<file path="src/rtl/core_pkg.sv">
// Shared widths and the write-request type used by the writeback path.
package core_pkg;

    localparam int unsigned XLEN       = 32;
    localparam int unsigned REG_ADDR_W = 5;

    typedef struct packed {
        logic [REG_ADDR_W-1:0] rd;
        logic [XLEN-1:0]       data;
    } wb_req_t;

endpackage

</file>
<file path="src/rtl/wb_fifo.sv">
// DEPTH-entry FIFO of buffered producer-B writes; exposes per-entry rd/valid
// so the hazard query can see every buffered destination.
module wb_fifo
    import core_pkg::*;
#(
    parameter int unsigned DEPTH = 4
) (
    input  logic                        clk_i,
    input  logic                        reset_i,
    input  logic                        push_i,
    input  wb_req_t                     push_req_i,
    input  logic                        pop_i,
    output wb_req_t                     head_o,
    output logic                        full_o,
    output logic                        empty_o,
    output logic [DEPTH-1:0]            entry_valid_o,
    output logic [DEPTH*REG_ADDR_W-1:0] entry_rd_o
);

    localparam int unsigned PtrW = $clog2(DEPTH);
    localparam int unsigned CntW = $clog2(DEPTH + 1);

    wb_req_t          mem_q [DEPTH];
    logic [PtrW-1:0]  wr_ptr_q, wr_ptr_d;
    logic [PtrW-1:0]  rd_ptr_q, rd_ptr_d;
    logic [CntW-1:0]  count_q, count_d;
    logic [DEPTH-1:0] valid_q, valid_d;

    always_comb begin
        wr_ptr_d = push_i ? wr_ptr_q + PtrW'(1) : wr_ptr_q;
        rd_ptr_d = pop_i ? rd_ptr_q + PtrW'(1) : rd_ptr_q;
        count_d  = count_q;
        if (push_i && !pop_i) begin
            count_d = count_q + CntW'(1);
        end else if (!push_i && pop_i) begin
            count_d = count_q - CntW'(1);
        end
        // Push and pop never target the same slot: push is blocked when full.
        valid_d = valid_q;
        if (pop_i) begin
            valid_d[rd_ptr_q] = 1'b0;
        end
        if (push_i) begin
            valid_d[wr_ptr_q] = 1'b1;
        end
    end

    always_ff @(posedge clk_i or posedge reset_i) begin
        if (reset_i) begin
            wr_ptr_q <= '0;
            rd_ptr_q <= '0;
            count_q  <= '0;
            valid_q  <= '0;
        end else begin
            wr_ptr_q <= wr_ptr_d;
            rd_ptr_q <= rd_ptr_d;
            count_q  <= count_d;
            valid_q  <= valid_d;
        end
    end

    always_ff @(posedge clk_i) begin
        if (push_i) begin
            mem_q[wr_ptr_q] <= push_req_i;
        end
    end

    for (genvar i = 0; i < DEPTH; i++) begin : g_entry_rd
        assign entry_rd_o[i*REG_ADDR_W +: REG_ADDR_W] = mem_q[i].rd;
    end

    assign head_o        = mem_q[rd_ptr_q];
    assign full_o        = (count_q == CntW'(DEPTH));
    assign empty_o       = (count_q == '0);
    assign entry_valid_o = valid_q;

endmodule

</file>
<file path="src/rtl/writeback_arbiter.sv">
// Arbitrates the register file write port between the in-order pipeline (A)
// and the buffered long-latency unit (B), with starvation-driven stall.
module writeback_arbiter
    import core_pkg::*;
#(
    parameter int unsigned DEPTH        = 4,
    parameter int unsigned STARVE_LIMIT = 8
) (
    input  logic                  clk_i,
    input  logic                  reset_i,
    input  logic                  a_valid_i,
    input  logic [REG_ADDR_W-1:0] a_rd_i,
    input  logic [XLEN-1:0]       a_data_i,
    input  logic                  b_valid_i,
    output logic                  b_ready_o,
    input  logic [REG_ADDR_W-1:0] b_rd_i,
    input  logic [XLEN-1:0]       b_data_i,
    output logic                  stall_o,
    input  logic [REG_ADDR_W-1:0] query_rd_i,
    output logic                  query_pending_o,
    output logic [REG_ADDR_W-1:0] write_register_o,
    output logic [XLEN-1:0]       write_back_data_o,
    output logic                  ctrl_write_back_o
);

    localparam int unsigned StarveW = $clog2(STARVE_LIMIT + 1);

    logic                        fifo_full, fifo_empty;
    logic                        push, pop, sel_a, hit;
    wb_req_t                     head, b_req;
    logic [DEPTH-1:0]            entry_valid;
    logic [DEPTH*REG_ADDR_W-1:0] entry_rd;
    logic [StarveW-1:0]          starve_q, starve_d;
    logic                        stall_q, stall_d;
    logic                        wb_en_q, wb_en_d;
    logic [REG_ADDR_W-1:0]       wb_rd_q, wb_rd_d;
    logic [XLEN-1:0]             wb_data_q, wb_data_d;

    assign b_req     = '{rd: b_rd_i, data: b_data_i};
    assign b_ready_o = !fifo_full;
    assign push      = b_valid_i && !fifo_full && (b_rd_i != '0);

    wb_fifo #(
        .DEPTH(DEPTH)
    ) u_fifo (
        .clk_i        (clk_i),
        .reset_i      (reset_i),
        .push_i       (push),
        .push_req_i   (b_req),
        .pop_i        (pop),
        .head_o       (head),
        .full_o       (fifo_full),
        .empty_o      (fifo_empty),
        .entry_valid_o(entry_valid),
        .entry_rd_o   (entry_rd)
    );

    always_comb begin
        // A is masked while stalled, so a non-empty FIFO always wins then.
        sel_a     = !stall_q && a_valid_i && (a_rd_i != '0);
        pop       = !fifo_empty && !sel_a;
        wb_en_d   = sel_a || pop;
        wb_rd_d   = wb_rd_q;
        wb_data_d = wb_data_q;
        if (pop) begin
            wb_rd_d   = head.rd;
            wb_data_d = head.data;
        end else if (sel_a) begin
            wb_rd_d   = a_rd_i;
            wb_data_d = a_data_i;
        end
        if (fifo_empty || pop) begin
            starve_d = '0;
        end else if (starve_q == StarveW'(STARVE_LIMIT)) begin
            starve_d = starve_q;
        end else begin
            starve_d = starve_q + StarveW'(1);
        end
        stall_d = (starve_d == StarveW'(STARVE_LIMIT));
    end

    always_ff @(posedge clk_i or posedge reset_i) begin
        if (reset_i) begin
            starve_q  <= '0;
            stall_q   <= 1'b0;
            wb_en_q   <= 1'b0;
            wb_rd_q   <= '0;
            wb_data_q <= '0;
        end else begin
            starve_q  <= starve_d;
            stall_q   <= stall_d;
            wb_en_q   <= wb_en_d;
            wb_rd_q   <= wb_rd_d;
            wb_data_q <= wb_data_d;
        end
    end

    always_comb begin
        hit = wb_en_q && (wb_rd_q == query_rd_i);
        for (int i = 0; i < DEPTH; i++) begin
            if (entry_valid[i] && (entry_rd[i*REG_ADDR_W +: REG_ADDR_W] == query_rd_i)) begin
                hit = 1'b1;
            end
        end
        query_pending_o = (query_rd_i != '0) && hit;
    end

    assign stall_o           = stall_q;
    assign write_register_o  = wb_rd_q;
    assign write_back_data_o = wb_data_q;
    assign ctrl_write_back_o = wb_en_q;

`ifndef SYNTHESIS
    a_during_stall: assert property (@(posedge clk_i) disable iff (reset_i)
        !(a_valid_i && stall_q))
        else $error("a_valid_i asserted while stall_o is high; A write dropped");
`endif

endmodule
</file>
<file path="config.mk">
export PLATFORM = ihp-sg13g2
export DESIGN_NAME = writeback_arbiter
export DESIGN_NICKNAME = d
export VERILOG_FILES = /design/src/rtl/core_pkg.sv /design/src/rtl/wb_fifo.sv /design/src/rtl/writeback_arbiter.sv
export SDC_FILE = /design/constraint.sdc
export NUM_CORES = 1
export LEC_CHECK = 0
export ABC_AREA = 1
export BUFFER_PORTS_ARGS = -buffer_cell sg13g2_buf_2
export CORE_ASPECT_RATIO = 0.7
export CORE_MARGIN = 22
export CORE_UTILIZATION = 48
export CTS_BUF_LIST = sg13g2_buf_4 sg13g2_buf_8
export CTS_CLUSTER_SIZE = 6
export DETAILED_ROUTE_END_ITERATION = 6
export GPL_TIMING_DRIVEN = 0
export PLACE_DENSITY = 0.71
export SYNTH_ARGS = -nofsm -noshare
export SYNTH_HDL_FRONTEND = slang
export SYNTH_HIERARCHICAL = 1
export SYNTH_SLANG_ARGS = --single-unit
</file>
<file path="constraint.sdc">
create_clock -name clk_i -period 1.4 [get_ports clk_i]
set_clock_uncertainty 0.2 [all_clocks]
set_input_delay 0.21 -clock clk_i [delete_from_list [all_inputs] [get_ports clk_i]]
set_output_delay 0.21 -clock clk_i [all_outputs]
set_load 0.03 [all_outputs]
</file>
<file path="ihp-sg13g2_excerpts/config.mk">
# From ihp-sg13g2/config.mk (excerpt)
# A value set with ?= is a default, which the design's own settings replace.
export DONT_USE_CELLS += \
sg13g2_lgcp_1 \
sg13g2_sighold \
sg13g2_slgcp_1 \
sg13g2_dfrbp_2
export MIN_ROUTING_LAYER    ?= Metal2
export MAX_ROUTING_LAYER    ?= Metal5
</file>
<file path="ihp-sg13g2_excerpts/tech.lef">
# From ihp-sg13g2/lef/sg13g2_tech.lef (excerpt)
LAYER Metal1
  TYPE ROUTING ;
  DIRECTION HORIZONTAL ;
  PITCH 0.42 ;
  WIDTH 0.16 ;
END Metal1
LAYER Metal2
  TYPE ROUTING ;
  DIRECTION VERTICAL ;
  PITCH 0.48 ;
  WIDTH 0.20 ;
END Metal2
LAYER Metal3
  TYPE ROUTING ;
  DIRECTION HORIZONTAL ;
  PITCH 0.42 ;
  WIDTH 0.20 ;
END Metal3
LAYER Metal4
  TYPE ROUTING ;
  DIRECTION VERTICAL ;
  PITCH 0.48 ;
  WIDTH 0.20 ;
END Metal4
LAYER Metal5
  TYPE ROUTING ;
  DIRECTION HORIZONTAL ;
  PITCH 0.42 ;
  WIDTH 0.20 ;
END Metal5
# From ihp-sg13g2/lef/sg13g2_stdcell.lef (excerpt)
SITE CoreSite
  CLASS CORE ;
  SIZE 0.48 BY 3.78 ;
END CoreSite
</file>
<file path="ihp-sg13g2_excerpts/setRC.tcl">
# From ihp-sg13g2/setRC.tcl (excerpt)
# Resistance in kohm and capacitance in pF, per um of wire. Final timing uses extracted values instead.
set_layer_rc -layer Metal2 -resistance 2.53519E-03 -capacitance 1.69121E-04
set_layer_rc -layer Metal3 -resistance 1.54329E-03 -capacitance 1.82832E-04
set_layer_rc -layer Metal4 -resistance 6.31424E-04 -capacitance 1.66454E-04
set_layer_rc -layer Metal5 -resistance 6.84051E-04 -capacitance 8.57431E-05
set_wire_rc -signal -resistance 2.07259E-03 -capacitance 1.73072E-04
set_wire_rc -clock -resistance 2.48603E-03 -capacitance 1.44812E-04
</file>
<file path="ihp-sg13g2_excerpts/cells.lib">
/* An excerpt, not the whole library; the values are those that the flow read. Cells: for some kinds
   of gate, the type with the most total area after synthesis of run 1. It also covers part of the
   worst setup path after synthesis of run 1. Some of that path's arcs have their delay table, with
   only the index points near the path's slews and loads. Other cells, attributes and tables are
   omitted. */
/* ihp-sg13g2/lib/sg13g2_stdcell_typ_1p20V_25C.lib */
library (sg13g2_stdcell_typ_1p20V_25C) {
  delay_model : table_lookup;
  capacitive_load_unit (1,pf);
  leakage_power_unit : "1pW";
  time_unit : "1ns";
  voltage_unit : "1V";
  nom_temperature : 25;
  nom_voltage : 1.2;
  operating_conditions (sg13g2_stdcell_typ_1p20V_25C) {
    process : 1;
    temperature : 25;
    voltage : 1.2;
  }
  lu_table_template (TIMING_DELAY_7x7ds1) {
    variable_1 : input_net_transition;
    variable_2 : total_output_net_capacitance;
  }
  cell (sg13g2_a22oi_1) {
    area : 10.8486;
    cell_leakage_power : 138.865;
    pin (Y) {
      direction : "output";
      function : "!((A1*A2)+(B1*B2))";
      max_capacitance : 0.3;
    }
    pin (A1) {
      direction : "input";
      capacitance : 0.00310361;
      rise_capacitance : 0.00308057;
      fall_capacitance : 0.00312665;
    }
    pin (A2) {
      direction : "input";
      capacitance : 0.00309569;
      rise_capacitance : 0.00314706;
      fall_capacitance : 0.00304433;
    }
    pin (B1) {
      direction : "input";
      capacitance : 0.00303787;
      rise_capacitance : 0.00317505;
      fall_capacitance : 0.0029007;
    }
    pin (B2) {
      direction : "input";
      capacitance : 0.00301539;
      rise_capacitance : 0.00307879;
      fall_capacitance : 0.002952;
    }
  }
  cell (sg13g2_buf_8) {
    area : 23.5872;
    cell_leakage_power : 692.69;
    pin (X) {
      direction : "output";
      function : "A";
      max_capacitance : 2.4;
      timing () {
        related_pin : "A";
        timing_sense : positive_unate;
        timing_type : combinational;
        cell_fall (TIMING_DELAY_7x7ds1) {
          index_1 ("0.0186, 0.0966");
          index_2 ("0.001, 0.1872");
          values ( \
            "0.0630408, 0.128584", \
            "0.100198, 0.166951" \
          );
        }
      }
    }
    pin (A) {
      direction : "input";
      capacitance : 0.00856578;
      rise_capacitance : 0.00870885;
      fall_capacitance : 0.00842272;
    }
  }
  cell (sg13g2_dfrbpq_1) {
    area : 48.9888;
    cell_leakage_power : 510.516;
    pin (Q) {
      direction : "output";
      function : "IQ";
      max_capacitance : 0.3;
    }
    pin (CLK) {
      direction : "input";
      capacitance : 0.00276968;
      rise_capacitance : 0.00296935;
      fall_capacitance : 0.00253673;
    }
    pin (D) {
      direction : "input";
      capacitance : 0.00141962;
      rise_capacitance : 0.00140953;
      fall_capacitance : 0.00142972;
    }
    pin (RESET_B) {
      direction : "input";
      capacitance : 0.00508666;
      rise_capacitance : 0.00509659;
      fall_capacitance : 0.00507838;
    }
    ff (IQ,IQN) {
      clear : "RESET_B'";
      clocked_on : "CLK";
      next_state : "D";
    }
  }
  cell (sg13g2_inv_1) {
    area : 5.4432;
    pin (Y) {
      direction : "output";
      function : "!(A)";
      max_capacitance : 0.3;
      timing () {
        related_pin : "A";
        timing_sense : negative_unate;
        timing_type : combinational;
        cell_rise (TIMING_DELAY_7x7ds1) {
          index_1 ("0.0186, 0.0966, 0.174");
          index_2 ("0.0234, 0.039, 0.0648");
          values ( \
            "0.0848969, 0.128137, 0.199515", \
            "0.127379, 0.172342, 0.243951", \
            "0.16103, 0.211237, 0.285953" \
          );
        }
      }
    }
    pin (A) {
      direction : "input";
      capacitance : 0.00286745;
      rise_capacitance : 0.0029192;
      fall_capacitance : 0.00281571;
    }
  }
  cell (sg13g2_nand2_1) {
    area : 7.2576;
    cell_leakage_power : 81.2456;
    pin (Y) {
      direction : "output";
      function : "!(A*B)";
      max_capacitance : 0.3;
    }
    pin (A) {
      direction : "input";
      capacitance : 0.00288593;
      rise_capacitance : 0.00292764;
      fall_capacitance : 0.00284422;
    }
    pin (B) {
      direction : "input";
      capacitance : 0.00297812;
      rise_capacitance : 0.00309603;
      fall_capacitance : 0.0028602;
    }
  }
  cell (sg13g2_nand3_1) {
    area : 9.072;
    pin (Y) {
      direction : "output";
      function : "!(A*B*C)";
      max_capacitance : 0.3;
      timing () {
        related_pin : "C";
        timing_sense : negative_unate;
        timing_type : combinational;
        cell_fall (TIMING_DELAY_7x7ds1) {
          index_1 ("0.0186, 0.0966");
          index_2 ("0.001, 0.0234");
          values ( \
            "0.0571511, 0.192513", \
            "0.0828929, 0.223763" \
          );
        }
      }
    }
    pin (A) {
      direction : "input";
      capacitance : 0.00287977;
      rise_capacitance : 0.00291574;
      fall_capacitance : 0.0028438;
    }
    pin (B) {
      direction : "input";
      capacitance : 0.00300949;
      rise_capacitance : 0.00311491;
      fall_capacitance : 0.00290407;
    }
    pin (C) {
      direction : "input";
      capacitance : 0.00297917;
      rise_capacitance : 0.00310025;
      fall_capacitance : 0.00285809;
    }
  }
  cell (sg13g2_nor3_1) {
    area : 9.072;
    pin (Y) {
      direction : "output";
      function : "!(A+B+C)";
      max_capacitance : 0.3;
      timing () {
        related_pin : "A";
        timing_sense : negative_unate;
        timing_type : combinational;
        cell_fall (TIMING_DELAY_7x7ds1) {
          index_1 ("0.0186, 0.0966, 0.174, 0.3294");
          index_2 ("0.001, 0.0234");
          values ( \
            "0.0278029, 0.0786997", \
            "0.0590057, 0.125673", \
            "0.0774816, 0.161785", \
            "0.102843, 0.216692" \
          );
        }
      }
    }
    pin (A) {
      direction : "input";
      capacitance : 0.00301098;
      rise_capacitance : 0.00297013;
      fall_capacitance : 0.00305182;
    }
    pin (B) {
      direction : "input";
      capacitance : 0.00302226;
      rise_capacitance : 0.00301265;
      fall_capacitance : 0.00303188;
    }
    pin (C) {
      direction : "input";
      capacitance : 0.00289876;
      rise_capacitance : 0.00297618;
      fall_capacitance : 0.00282134;
    }
  }
  cell (sg13g2_o21ai_1) {
    area : 9.072;
    cell_leakage_power : 126.64;
    pin (Y) {
      direction : "output";
      function : "!((A1+A2)*B1)";
      max_capacitance : 0.3;
    }
    pin (A1) {
      direction : "input";
      capacitance : 0.00337155;
      rise_capacitance : 0.00346418;
      fall_capacitance : 0.00327892;
    }
    pin (A2) {
      direction : "input";
      capacitance : 0.0033406;
      rise_capacitance : 0.00352754;
      fall_capacitance : 0.00315366;
    }
    pin (B1) {
      direction : "input";
      capacitance : 0.00320963;
      rise_capacitance : 0.00329962;
      fall_capacitance : 0.00311964;
    }
  }
}
</file>
Word level (Yosys, flattened, before mapping)
Memory sizes are Yosys's and may differ from the RTL's.
Cells that the tools add are included.

operators by class
  add/sub/neg operators = 5
  magnitude comparators = 4
  eq/ne operators = 8
  multiplexer cells = 20
  bitwise gates (word level) = 3
  reductions and logical operators = 29

operators by type and width
  cell                                                                                 count
  32-bit 2-to-1 mux                                                                    2
  5-bit == test                                                                        5
  4-bit 2-to-1 mux                                                                     4
  1-bit logical AND                                                                    15
  5-bit nonzero test                                                                   3
  5-bit 2-to-1 mux                                                                     2
  4-bit == test, second input constant                                                 2
  1-bit 2-to-1 mux                                                                     8
  1-bit zero test                                                                      6
  2-bit by 3-bit < comparator with 1-bit output, second input constant                 2
  3-bit 2-to-1 mux                                                                     2
  2-bit by 1-bit adder with 2-bit output, second input constant                        2
  4-bit by 1-bit adder with 4-bit output, second input constant                        1
  4-bit AND                                                                            1
  1-bit demux with 2-bit select                                                        2
  2-bit by 1-bit greater-or-equal comparator with 1-bit output, second input constant  2
  4-bit NOT                                                                            1
  4-bit OR                                                                             1
  2-bit nonzero test                                                                   2
  3-bit by 1-bit adder with 3-bit output, second input constant                        1
  3-bit == test, second input constant                                                 1
  3-bit zero test                                                                      1
  3-bit by 1-bit subtractor with 3-bit output, second input constant                   1
  1-bit logical OR                                                                     2

word-level totals
  bits in registers = 54
  bits in writable memories = 148
  input bits = 83
  output and inout port bits = 41
  logic and storage cells = 79
  memories = 1

memories
  memory        words  width  rd ports  clocked after Yosys merged registers in  write ports  RTL line       RTL
  u_fifo.mem_q  4      37     5         0                                        1            wb_fifo.sv:23  wb_req_t mem_q [DEPTH];

Depth between registers and ports, before layout
Gate-level depths: netlist of run 1.

  depth in word-level cells = 9
  depth in mapped cells = 12
  mapped depth without buffers = 10

Hierarchy
Netlist of run 1, hierarchy kept.

by module, submodules not included
  module             times used  cells an instance  area an instance (um^2)  sequential area each (um^2)
  wb_fifo            1           744                13090.4                  7789.2
  writeback_arbiter  1           312                4506.9                   2106.5

Least setup slack after synthesis of run 1
Ideal clock, no wire load.

  kind = register to register
  from = register u_fifo.count_q[0]
  to = memory u_fifo/mem_q[2][10] in the netlist's numbering
  setup time = 0.126 ns
  arrival time = 1.137 ns
  path slack = -0.063 ns
  cell stages (with the launch flop) = 12
  path buffers = 5
  cell sequence = dfrbpq_1 > buf_1 > nor3_1 > inv_1 > nand2_1 > a21oi_1 > buf_8 > nand3_1 > buf_2 > buf_8 > buf_8 > o21ai_1

between the ends
  cells in the longest elaborated chain, start to end = 6

ends and longest elaborated chain
  element                                 RTL line                 RTL
  start, declared                         wb_fifo.sv:26            logic [CntW-1:0] count_q, count_d;
  start signal, assigned                  wb_fifo.sv:57            count_q <= count_d;
  3-bit == test                           wb_fifo.sv:73            assign full_o = (count_q == CntW'(DEPTH));
  via fifo_full                           writeback_arbiter.sv:28  logic fifo_full, fifo_empty;
  1-bit zero test                         -
  via b_ready_o                           writeback_arbiter.sv:15  output logic b_ready_o,
  1-bit logical AND (2 in a row)          writeback_arbiter.sv:41  assign push = b_valid_i && !fifo_full && (b_rd_i != '0);
  via push                                writeback_arbiter.sv:29  logic push, pop, sel_a, hit;
  1-bit 2-to-1 mux                        wb_fifo.sv:63            if (push_i) begin
  1-bit 2-to-1 mux (implied by the code)  wb_fifo.sv:64            mem_q[wr_ptr_q] <= push_req_i;
  end, declared                           wb_fifo.sv:23

The timed path passes the listed nets, and every way through them passes these cells.

Final worst setup path of run 1
  from = register u_fifo.count_q[2]
  to = memory u_fifo/mem_q[1][34] in the netlist's numbering

between the ends
  cells in the longest elaborated chain, start to end = 6

ends and longest elaborated chain
  element                                 RTL line
  3-bit == test                           wb_fifo.sv:73
  via fifo_full                           writeback_arbiter.sv:28
  1-bit zero test                         writeback_arbiter.sv:41
  1-bit logical AND (2 in a row)          writeback_arbiter.sv:41
  via push                                writeback_arbiter.sv:29
  1-bit 2-to-1 mux                        wb_fifo.sv:63
  1-bit 2-to-1 mux (implied by the code)  wb_fifo.sv:64

The timed path passes the listed nets, and every way through them passes these cells.

Cells and area after synthesis of run 1, for the excerpt's cell types
instances and area
  library cell      count  area of all instances (um^2)
  dfrbpq_1          202    9895.7
  nand2_1           326    2366.0
  o21ai_1           162    1469.7
  buf_8             31     731.2
  a22oi_1           64     694.3
  nand3_1           44     399.2
  inv_1             63     342.9
  nor3_1            9      81.6
  other types (18)  155    1616.6
  total             1056   17597.3

Slew, load and delay along the worst setup path after synthesis of run 1
Ideal clock, no wire load.

start of the path
  kind = register to register
  clock arrival at the launching flip-flop = 0.0000 ns

arcs
  library cell  arc       transitions   input slew (ns)  fanout  output load (pF)  arc delay (ns)  arrival at the output (ns)
  dfrbpq_1      CLK to Q  rise to rise  0.0000           1       0.0023            0.1511          0.1511
  buf_1         A to X    rise to rise  0.0221           6       0.0232            0.1164          0.2675
  nor3_1        A to Y    rise to fall  0.1030           1       0.0028            0.0660          0.3335
  inv_1         A to Y    fall to rise  0.0410           2       0.0329            0.1238          0.4573
  nand2_1       A to Y    rise to fall  0.1409           1       0.0028            0.0704          0.5278
  a21oi_1       B1 to Y   fall to rise  0.0507           1       0.0087            0.1026          0.6303
  buf_8         A to X    rise to rise  0.1023           7       0.0242            0.1047          0.7350
  nand3_1       C to Y    rise to fall  0.0293           1       0.0026            0.0703          0.8053
  buf_2         A to X    fall to fall  0.0522           3       0.0136            0.0937          0.8990
  buf_8         A to X    fall to fall  0.0349           10      0.0563            0.0904          0.9894
  buf_8         A to X    fall to fall  0.0368           10      0.0315            0.0825          1.0719
  o21ai_1       A2 to Y   fall to rise  0.0279           1       0.0014            0.0649          1.1368

end of the path
  arrival time = 1.1368 ns
  required time = 1.0735 ns
  path slack = -0.0633 ns

==> flow_metrics.env, run 1 <==
export IMPL_fin_ws_ns=-0.240
export IMPL_gp_congestion=0.516
export IMPL_dr_pass1_iters=4
export IMPL_cts_buffers=43
export IMPL_crit_type="reg -> reg"
export IMPL_placed_cells=1396
export IMPL_grt_pass1_vias=9346
export IMPL_io_buffers=122
export IMPL_root_buffer="buf_8"
export IMPL_cp_data_required_time_ns=1.33
export IMPL_peakVddDrop_mv=16.1
export IMPL_synth_top_area_share=0.562
export IMPL_wirelength_um=57200
export IMPL_synth_area_mm2=0.0176
export IMPL_synthCells=1056
export IMPL_cts_htree_levels=3
export IMPL_clk_pin_slew_worst_paths_ns=0.03
export IMPL_die_area_mm2=0.0557
export IMPL_drc=0
export IMPL_nWellTaps=0
export IMPL_synthFlopType="dfrbpq_1"
export IMPL_critPathMaxFanout=8
export IMPL_synth_area_leader_cell="dfrbpq_1"
export IMPL_min_period_over_period=1.17
export IMPL_timing_fmax_mhz=610
export IMPL_fin_crit_ns=1.64
export IMPL_setup_viol=169
export IMPL_yosys_cell_types_count=26
export IMPL_cts_sink_count=202
export IMPL_core_area_mm2=0.0363
export IMPL_p_leak_uw=0.916
export IMPL_finalHoldViolCount=0
export IMPL_fin_nets=1662
export IMPL_die_y_um=204
export IMPL_arrival_ns=1.57
export IMPL_relSlewSlack=0.884
export IMPL_vias_per_cell=6.31
export IMPL_startpoint_type="flip-flop"
export IMPL_hold_class="in -> reg"
export IMPL_synth_common_cells="nand2_1, dfrbpq_1, o21ai_1"
export IMPL_slew_violations=0
export IMPL_rsz0062_at_grt="true"
export IMPL_drive_gt1_frac=0.285
export IMPL_vias=9993
export IMPL_status="finished, violations left"
export IMPL_synth_seq_cells=202
export IMPL_final_antenna_net_count=0
export IMPL_synth_most_common_cell="nand2_1"
export IMPL_insertedDiodeCount=0
export IMPL_n_fill_cell=1378
export IMPL_synthTopCellsByArea="dfrbpq_1, nand2_1, o21ai_1, buf_8, a22oi_1"
export IMPL_ys_warnings_count=4
export IMPL_drv_fanout=0
export IMPL_drt_initial_drc_count=912
export IMPL_grt_max_degree=9
export IMPL_initial_utilization=0.485
export IMPL_rows=42
export IMPL_cts_buffer_depth=3
export IMPL_maxCapViolCount=0
export IMPL_gr_total_overflow=0
export IMPL_cts_tree="done"
export IMPL_antenna_found_initial=0
export IMPL_hpwl_um=34400
export IMPL_place_ws_ns=-1.02
export IMPL_yosysSeqAreaShare=0.562
export IMPL_clock_latency_ns=0.29
export IMPL_max_slew_worst_pin_slew_ns=0.291
export IMPL_power_density_mw_per_mm2=1030
export IMPL_die_width_um=273
export IMPL_area_delta_synth_final_pct=50.4
export IMPL_layoutNonFillerInstCount=1584
export IMPL_grtUsageTotal=0.114
export IMPL_ioPinCount=124
export IMPL_wl_per_cell_um=36.1
export IMPL_violations="setup timing"
export IMPL_endpoint_kind="flip-flop"
export IMPL_synth_area_per_cell_um2=16.7
export IMPL_grt_pass1_wl_um=71400
## area by class of cell
class,instances,area [µm²],area share
multi-input combinational,701,6250,0.236
tie,148,1070,0.0406
timing repair buffer,338,5760,0.218
clock inverter,1,7.26,0.000274
sequential,202,9930,0.375
buffer,79,1900,0.0716
clock buffer,49,1160,0.0437
inverter,66,388,0.0147
## timing repair
item	4_1_cts	5_1_grt
endpoints found under the setup margin	193	187
setup buffers	43	35
gates resized for setup	218	180
pin swaps	23	43
hold buffers	73	0
endpoints found under the hold margin	173	0
## placed cells by master (no fill, tap or decap), drive strengths merged
master | Yosys | routed
buf | 86 | 393
nand2 | 348 | 348
dfrbpq | 202 | 202
o21ai | 162 | 162
tiehi | 1 | 148
dlygate4sd3 | 0 | 73
inv | 66 | 67
a22oi | 64 | 64
nand3 | 44 | 44
nor2 | 32 | 32
xor2 | 11 | 11
nor3 | 10 | 10
a21oi | 7 | 7
xnor2 | 6 | 6
nand4 | 6 | 6
nor2b | 6 | 6
nand2b | 5 | 5
## routing by layer
layer	routed length (µm)	part of all wire	up-vias	global-route usage
Metal1	-	-	4529	-
Metal2	26600	0.46	4795	0.256
Metal3	25100	0.44	643	0.197
Metal4	5190	0.091	26	0.00707
Metal5	339	0.0059	-	0.00131
## path summary, 6_finish.rpt
kind	from	to	slack, ns	depth (start not counted)
setup / recovery	u_fifo/count_q[2]$_DFFE_PP0P_	u_fifo/mem_q[1][34]$_DFFE_PP_	-0.24	14
hold / removal	a_valid_i	write_register_o[3]$_DFFE_PP0P_	0.03	4
setup reg to reg	u_fifo/count_q[2]$_DFFE_PP0P_	u_fifo/mem_q[1][34]$_DFFE_PP_	-0.24	14
hold reg to reg	u_fifo/mem_q[3][27]$_DFFE_PP_	u_fifo/mem_q[3][27]$_DFFE_PP_	0.09	2
max in group asynchronous	reset_i	write_back_data_o[5]$_DFFE_PP0P_	0.17	5
min in group asynchronous	reset_i	u_fifo/rd_ptr_q[0]$_DFFE_PP0P_	0.04	2
## worst max-delay path, cell delays in order (launching register included)
cell and delay (ns):
dfrbpq_2 0.21, inv_4 0.04, nor3_2 0.11, inv_2 0.05, nand2_2 0.04, a21oi_2 0.03, buf_8 0.11, nand3_1 0.07
buf_4 0.15, buf_16 0.09, buf_16 0.08, buf_16 0.08, buf_16 0.07, nand2_1 0.07, o21ai_1 0.07
## flip-flops by register name, indices dropped and copies added (netlist names)
signal and flops:
u_fifo/entry_valid_o 4, stall_o 1, u_fifo/mem_q 148, write_back_data_o 32
starve_q 4, u_fifo/wr_ptr_q 2, u_fifo/rd_ptr_q 2, ctrl_write_back_o 1
write_register_o 5, u_fifo/count_q 3
## report_power, final
group,switching [µW],internal (µW)
registers,1210,11400
clock network,1790,2570
logic,5180,5140
## cells by family after synthesis
family          after synthesis  share of synthesized area
flops                       202                      0.562
xor+xnor                     17                     0.0140
compound gates              233                      0.127
buf+inv                     152                     0.0969
other cells                   1                   0.000412
simple gates                451                      0.200
## stage by stage
step / total power, µW / hold WS [ns] / setup TNS (ns) / cell area (µm²) / utilization
after floorplan: 16300 / 0.0652 / 0 / 18700 / -
after global placement: 18200 / 0.0771 / -47.14 / 19800 / 0.545
after detailed placement: 18800 / 0.0816 / -119.35 / 20300 / 0.559
after CTS: 24600 / 0.00105 / -0.958 / 24600 / 0.678
after global routing: 28000 / 0.0225 / -30.09 / 26500 / 0.730
final: 27300 / 0.0290 / -17.10 / 26500 / 0.730
(Power assumes the default switching activity.)
==> inputs of run 2 (changes only) <==
CORE_UTILIZATION = 53   (was 48)
MAX_ROUTING_LAYER = Metal4   (was default)
PLACE_DENSITY = 0.78   (was 0.71)
==> flow_metrics.env, run 2 (synthesis results as in run 1) <==
export IMPL_status="finished, violations left"
export IMPL_violations="setup timing"
export IMPL_grt_pass1_wl_um=80800
export IMPL_cp_data_required_time_ns=1.32
export IMPL_final_area_mm2=0.0269
export IMPL_insertedDiodeCount=0
export IMPL_maxCapViolCount=0
export IMPL_wl_per_cell_um=42.6
export IMPL_power_density_mw_per_mm2=1060
export IMPL_relSlewSlack=0.866
export IMPL_cts_htree_levels=3
export IMPL_crit_path_max_incr_delay_ns=0.20
export IMPL_largest_register_ff_count=148
export IMPL_slew_violations=0
export IMPL_die_area_mm2=0.0514
export IMPL_peakVddDrop_mv=23.6
export IMPL_core_area_mm2=0.0329
export IMPL_die_y_um=196
export IMPL_io_buffers=122
export IMPL_drv_fanout=0
export IMPL_cts_buffers=43
export IMPL_hpwl_um=34900
export IMPL_grt_pass1_vias=10063
export IMPL_drive_gt1_frac=0.320
export IMPL_cp_slowest_cell="dfrbpq_2"
export IMPL_nWellTaps=0
export IMPL_cts_sink_count=202
export IMPL_cts_tree="done"
export IMPL_rows=40
export IMPL_final_cell_mix="nand2_1, dfrbpq_1, o21ai_1"
export IMPL_p_total_uw=28700
export IMPL_rsz0062_at_grt="true"
export IMPL_setup_viol=190
export IMPL_layoutNonFillerInstCount=1607
export IMPL_endpoint_kind="flip-flop"
export IMPL_gr_total_overflow=0
export IMPL_gp_congestion=0.670
export IMPL_arrival_ns=1.59
export IMPL_grtUsageTotal=0.194
export IMPL_dpl_cell_area_mm2=0.0203
export IMPL_root_buffer="buf_8"
export IMPL_die_width_um=262
export IMPL_layout_commonest_cell="nand2_1"
export IMPL_clock_latency_ns=0.29
export IMPL_critPathMaxFanout=8
export IMPL_cts_buffer_depth=3
export IMPL_crit_chain="inv_4 -> nor3_2 -> inv_2 -> nand2_2 -> a21oi_2 -> buf_8 -> nand3_1 -> buf_2 -> buf_8 -> buf_16 -> buf_16 -> buf_16 -> o21ai_1"
export IMPL_final_antenna_net_count=0
export IMPL_clk_pin_slew_worst_paths_ns=0.03
export IMPL_finalHoldViolCount=0
export IMPL_dr_pass1_iters=5
export IMPL_crit_type="reg -> reg"
export IMPL_hold_class="in -> reg"
export IMPL_vias=11347
export IMPL_fin_ws_ns=-0.263
export IMPL_fin_nets=1685
export IMPL_initial_utilization=0.535
export IMPL_drt_initial_drc_count=1830
export IMPL_grt_max_degree=9
export IMPL_timing_fmax_mhz=601
export IMPL_p_leak_uw=0.710
export IMPL_critPathMostFrequentCell="buf_16"
export IMPL_regMostFlops="u_fifo/mem_q"
export IMPL_ioPinCount=124
export IMPL_drc=0
export IMPL_antenna_found_initial=0
export IMPL_final_util=0.819
export IMPL_placed_cells=1396
export IMPL_max_slew_worst_pin_slew_ns=0.336
export IMPL_startpoint_type="flip-flop"
export IMPL_timing_hold_ws_ns=0.00888
export IMPL_vias_per_cell=7.06
export IMPL_wirelength_um=68400
export IMPL_min_period_over_period=1.19
export IMPL_fin_crit_ns=1.66
export IMPL_area_delta_synth_final_pct=53.0
[run 2: cell types whose count changed in the layout (fill, tap and decap cells not counted), sizes merged]
cell	change
buf	+23
[run 2: metal layers]
| layer | global-route usage | routed length [µm] | vias up |
|---|---|---|---|
| Metal1 | - | - | 4579 |
| Metal2 | 0.333 | 29100 | 5433 |
| Metal3 | 0.222 | 29200 | 1335 |
| Metal4 | 0.0180 | 10100 | 0 |
| Metal5 | - | 0 | - |
[run 2: path summary, 6_finish.rpt]
kind | startpoint | end | slack [ns] | cells past startpoint
max | u_fifo/count_q[2]$_DFFE_PP0P_ | u_fifo/mem_q[2][15]$_DFFE_PP_ | -0.26 | 13
min | b_data_i[9] | u_fifo/mem_q[0][9]$_DFFE_PP_ | 0.009 | 3
max reg2reg | u_fifo/count_q[2]$_DFFE_PP0P_ | u_fifo/mem_q[2][15]$_DFFE_PP_ | -0.26 | 13
min reg2reg | u_fifo/mem_q[1][26]$_DFFE_PP_ | u_fifo/mem_q[1][26]$_DFFE_PP_ | 0.09 | 2
max in group asynchronous | reset_i | write_back_data_o[3]$_DFFE_PP0P_ | 0.03 | 5
min in group asynchronous | reset_i | u_fifo/wr_ptr_q[1]$_DFFE_PP0P_ | 0.08 | 2
[run 2: per-stage QoR]
stage / setup TNS [ns] / setup slack [ns]
5_1_grt: -33.86 / -0.319
3_3_place_gp: -46.64 / -0.513
6_report: -25.20 / -0.263
3_5_place_dp: -122.64 / -1.01
4_1_cts: -4.61 / -0.0971
2_1_floorplan: 0 / 0.0125
[run 2: report_power, final]
| part | internal, µW | switching [µW] | total [µW] |
|---|---|---|---|
| Clock | 2580 | 1850 | 4430 |
| Combinational | 5450 | 5990 | 11400 |
| Sequential | 11400 | 1400 | 12800 |
| Total | 19400 | 9240 | 28700 |
[run 2: critical path: cells and delay by family (launching register included)]
| family | cells | cell delay [ns] |
|---|---|---|
| buf+inv | 8 | 0.66 |
| compound gates | 2 | 0.26 |
| flops | 1 | 0.20 |
| simple gates | 3 | 0.18 |
[run 2: cell type report]
| cell class | instances | area (µm²) |
|---|---|---|
| plain buffers | 73 | 1930 |
| clock buffers | 49 | 1160 |
| flip-flops and latches | 202 | 9940 |
| multi-input cells | 701 | 6400 |
| repair buffers | 367 | 6010 |
| inverters | 66 | 412 |
| tie cells | 148 | 1070 |
| clock inverters | 1 | 7.26 |
| fillers | 966 | 5940 |
[run 2: what timing repair did]
action / CTS / global route
hold buffers: 73 / 0
setup endpoints to repair: 198 / 194
hold endpoints to repair: 167 / 0
setup buffers: 46 / 65
resized for setup: 290 / 198
pin swaps: 28 / 59
==> inputs of run 3 (changes only) <==
PLACE_DENSITY = 0.79   (was 0.78)
==> flow_metrics.env, run 3 (synthesis results as in run 1) <==
export IMPL_status="finished, violations left"
export IMPL_violations="setup timing"
export IMPL_core_area_mm2=0.0329
export IMPL_power_density_mw_per_mm2=1060
export IMPL_combPwrFrac=0.401
export IMPL_hpwl_um=35100
export IMPL_drive_gt1_frac=0.305
export IMPL_grt_max_degree=9
export IMPL_insertedDiodeCount=0
export IMPL_dpl_cell_area_mm2=0.0203
export IMPL_critPathMostFrequentCell="buf_16"
export IMPL_area_delta_synth_final_pct=54.9
export IMPL_final_util=0.829
export IMPL_setup_viol=196
export IMPL_clock_latency_ns=0.30
export IMPL_die_y_um=196
export IMPL_timing_fmax_mhz=571
export IMPL_peakVddDrop_mv=18.0
export IMPL_rows=40
export IMPL_slew_violations=0
export IMPL_fin_nets=1705
export IMPL_crit_path_max_incr_delay_ns=0.21
export IMPL_drc=0
export IMPL_sw_frac_of_total=0.330
export IMPL_die_width_um=262
export IMPL_finalSetupTns_ns=-32.48
export IMPL_initial_utilization=0.535
export IMPL_place_ws_ns=-0.996
export IMPL_cts_buffers=43
export IMPL_finalHoldViolCount=0
export IMPL_cts_tree="done"
export IMPL_die_area_mm2=0.0514
export IMPL_ioPinCount=124
export IMPL_drt_initial_drc_count=1682
export IMPL_cts_sink_count=202
export IMPL_antenna_found_initial=0
export IMPL_intPower_uw=19500
export IMPL_r2r_cells=13
export IMPL_gp_congestion=0.669
export IMPL_fin_ws_ns=-0.351
export IMPL_root_buffer="buf_8"
export IMPL_final_antenna_net_count=0
export IMPL_maxCapViolCount=0
export IMPL_timing_hold_ws_ns=0.0192
export IMPL_vias=11720
export IMPL_clk_pin_slew_worst_paths_ns=0.04
export IMPL_grt_pass1_wl_um=83000
export IMPL_final_cell_mix="nand2_1, dfrbpq_1, o21ai_1"
export IMPL_critPathMaxFanout=8
export IMPL_dr_pass1_iters=7
export IMPL_min_period_over_period=1.25
export IMPL_crit_type="reg -> reg"
export IMPL_max_slew_worst_pin_slew_ns=0.322
export IMPL_grt_pass1_vias=10250
export IMPL_hold_class="in -> reg"
export IMPL_gr_total_overflow=0
export IMPL_grtUsageTotal=0.199
export IMPL_relSlewSlack=0.872
export IMPL_regMostFlops="u_fifo/mem_q"
export IMPL_io_buffers=122
export IMPL_drv_fanout=0
export IMPL_endpoint_kind="flip-flop"
export IMPL_cts_buffer_depth=3
export IMPL_p_leak_uw=0.703
export IMPL_n_fill_cell=915
export IMPL_vias_per_cell=7.20
export IMPL_wirelength_um=72100
export IMPL_final_area_mm2=0.0273
export IMPL_fin_crit_ns=1.75
export IMPL_rsz0062_at_grt="true"
export IMPL_crit_chain="inv_4 -> nor3_2 -> inv_2 -> nand2_2 -> a21oi_2 -> buf_8 -> nand3_1 -> buf_2 -> buf_8 -> buf_16 -> buf_16 -> buf_16 -> o21ai_1"
export IMPL_holdPathStages=3
export IMPL_largest_register_ff_count=148
export IMPL_cp_data_required_time_ns=1.31
export IMPL_pwr_share_clk=0.155
export IMPL_nWellTaps=0
export IMPL_p_seq_frac=0.443
export IMPL_p_sw_uw=9570
export IMPL_arrival_ns=1.66
export IMPL_startpoint_type="flip-flop"
export IMPL_wl_per_cell_um=44.3
export IMPL_cp_slowest_cell="dfrbpq_2"
export IMPL_layout_commonest_cell="nand2_1"
export IMPL_cts_htree_levels=3
==> run 3: power by group through the flow <==
stage / Clock (µW) / Sequential, µW / Combinational (µW)
2_1_floorplan: 0 / 12500 / 3830
3_3_place_gp: 0 / 12300 / 5900
3_5_place_dp: 0 / 12400 / 6470
4_1_cts: 4190 / 12400 / 8270
5_1_grt: 4600 / 12900 / 11900
6_report: 4510 / 12900 / 11700
==> run 3: final timing paths <==
check / start / endpoint / slack [ns]
worst max-delay path: u_fifo/count_q[2]$_DFFE_PP0P_ / u_fifo/mem_q[2][28]$_DFFE_PP_ / -0.35
worst min-delay path: b_rd_i[1] / u_fifo/mem_q[3][33]$_DFFE_PP_ / 0.02
worst max register to register: u_fifo/count_q[2]$_DFFE_PP0P_ / u_fifo/mem_q[2][28]$_DFFE_PP_ / -0.35
worst min register to register: u_fifo/mem_q[1][29]$_DFFE_PP_ / u_fifo/mem_q[1][29]$_DFFE_PP_ / 0.10
max in group asynchronous: reset_i / write_back_data_o[6]$_DFFE_PP0P_ / 0.10
min in group asynchronous: reset_i / u_fifo/wr_ptr_q[0]$_DFFE_PP0P_ / 0.08
==> run 3: metal layers <==
| layer | routed length (µm) | vias to the layer above | global-route usage |
|---|---|---|---|
| Metal1 | - | 4614 | - |
| Metal2 | 29500 | 5652 | 0.334 |
| Metal3 | 30500 | 1454 | 0.223 |
| Metal4 | 12100 | 0 | 0.0327 |
| Metal5 | 0 | - | - |
==> run 3: stage by stage <==
| step | instances | total power (µW) |
|---|---|---|
| after floorplan | 1203 | 16300 |
| after global placement | 1325 | 18200 |
| after detailed placement | 1396 | 18800 |
| after CTS | 1577 | 24800 |
| after global routing | 1627 | 29500 |
| final | 1627 | 29000 |
==> run 3: critical path, delay by kind of cell (launching register included) <==
kind / cells / cell delay (ns)
AOI/OAI and AO/OA: 2 / 0.29
buffers and inverters: 8 / 0.66
DFF: 1 / 0.21
and+or+nand+nor: 3 / 0.20
==> run 3: cell type report <==
class	instances	area, µm²	area share
Tie cell	148	1070	0.0394
Sequential cell	202	9940	0.364
Buffer	72	1800	0.0660
Timing Repair Buffer	388	6580	0.241
Inverter	66	406	0.0149
Clock inverter	1	7.26	0.000266
Multi-Input combinational cell	701	6310	0.231
Clock buffer	49	1160	0.0424
==> run 3: what timing repair did <==
item / in CTS / in global routing
setup endpoints to repair: 193 / 193
resized for setup: 232 / 240
hold buffers: 73 / 0
endpoints found under the hold margin: 177 / 0
pin swaps: 22 / 59
setup buffers: 65 / 70
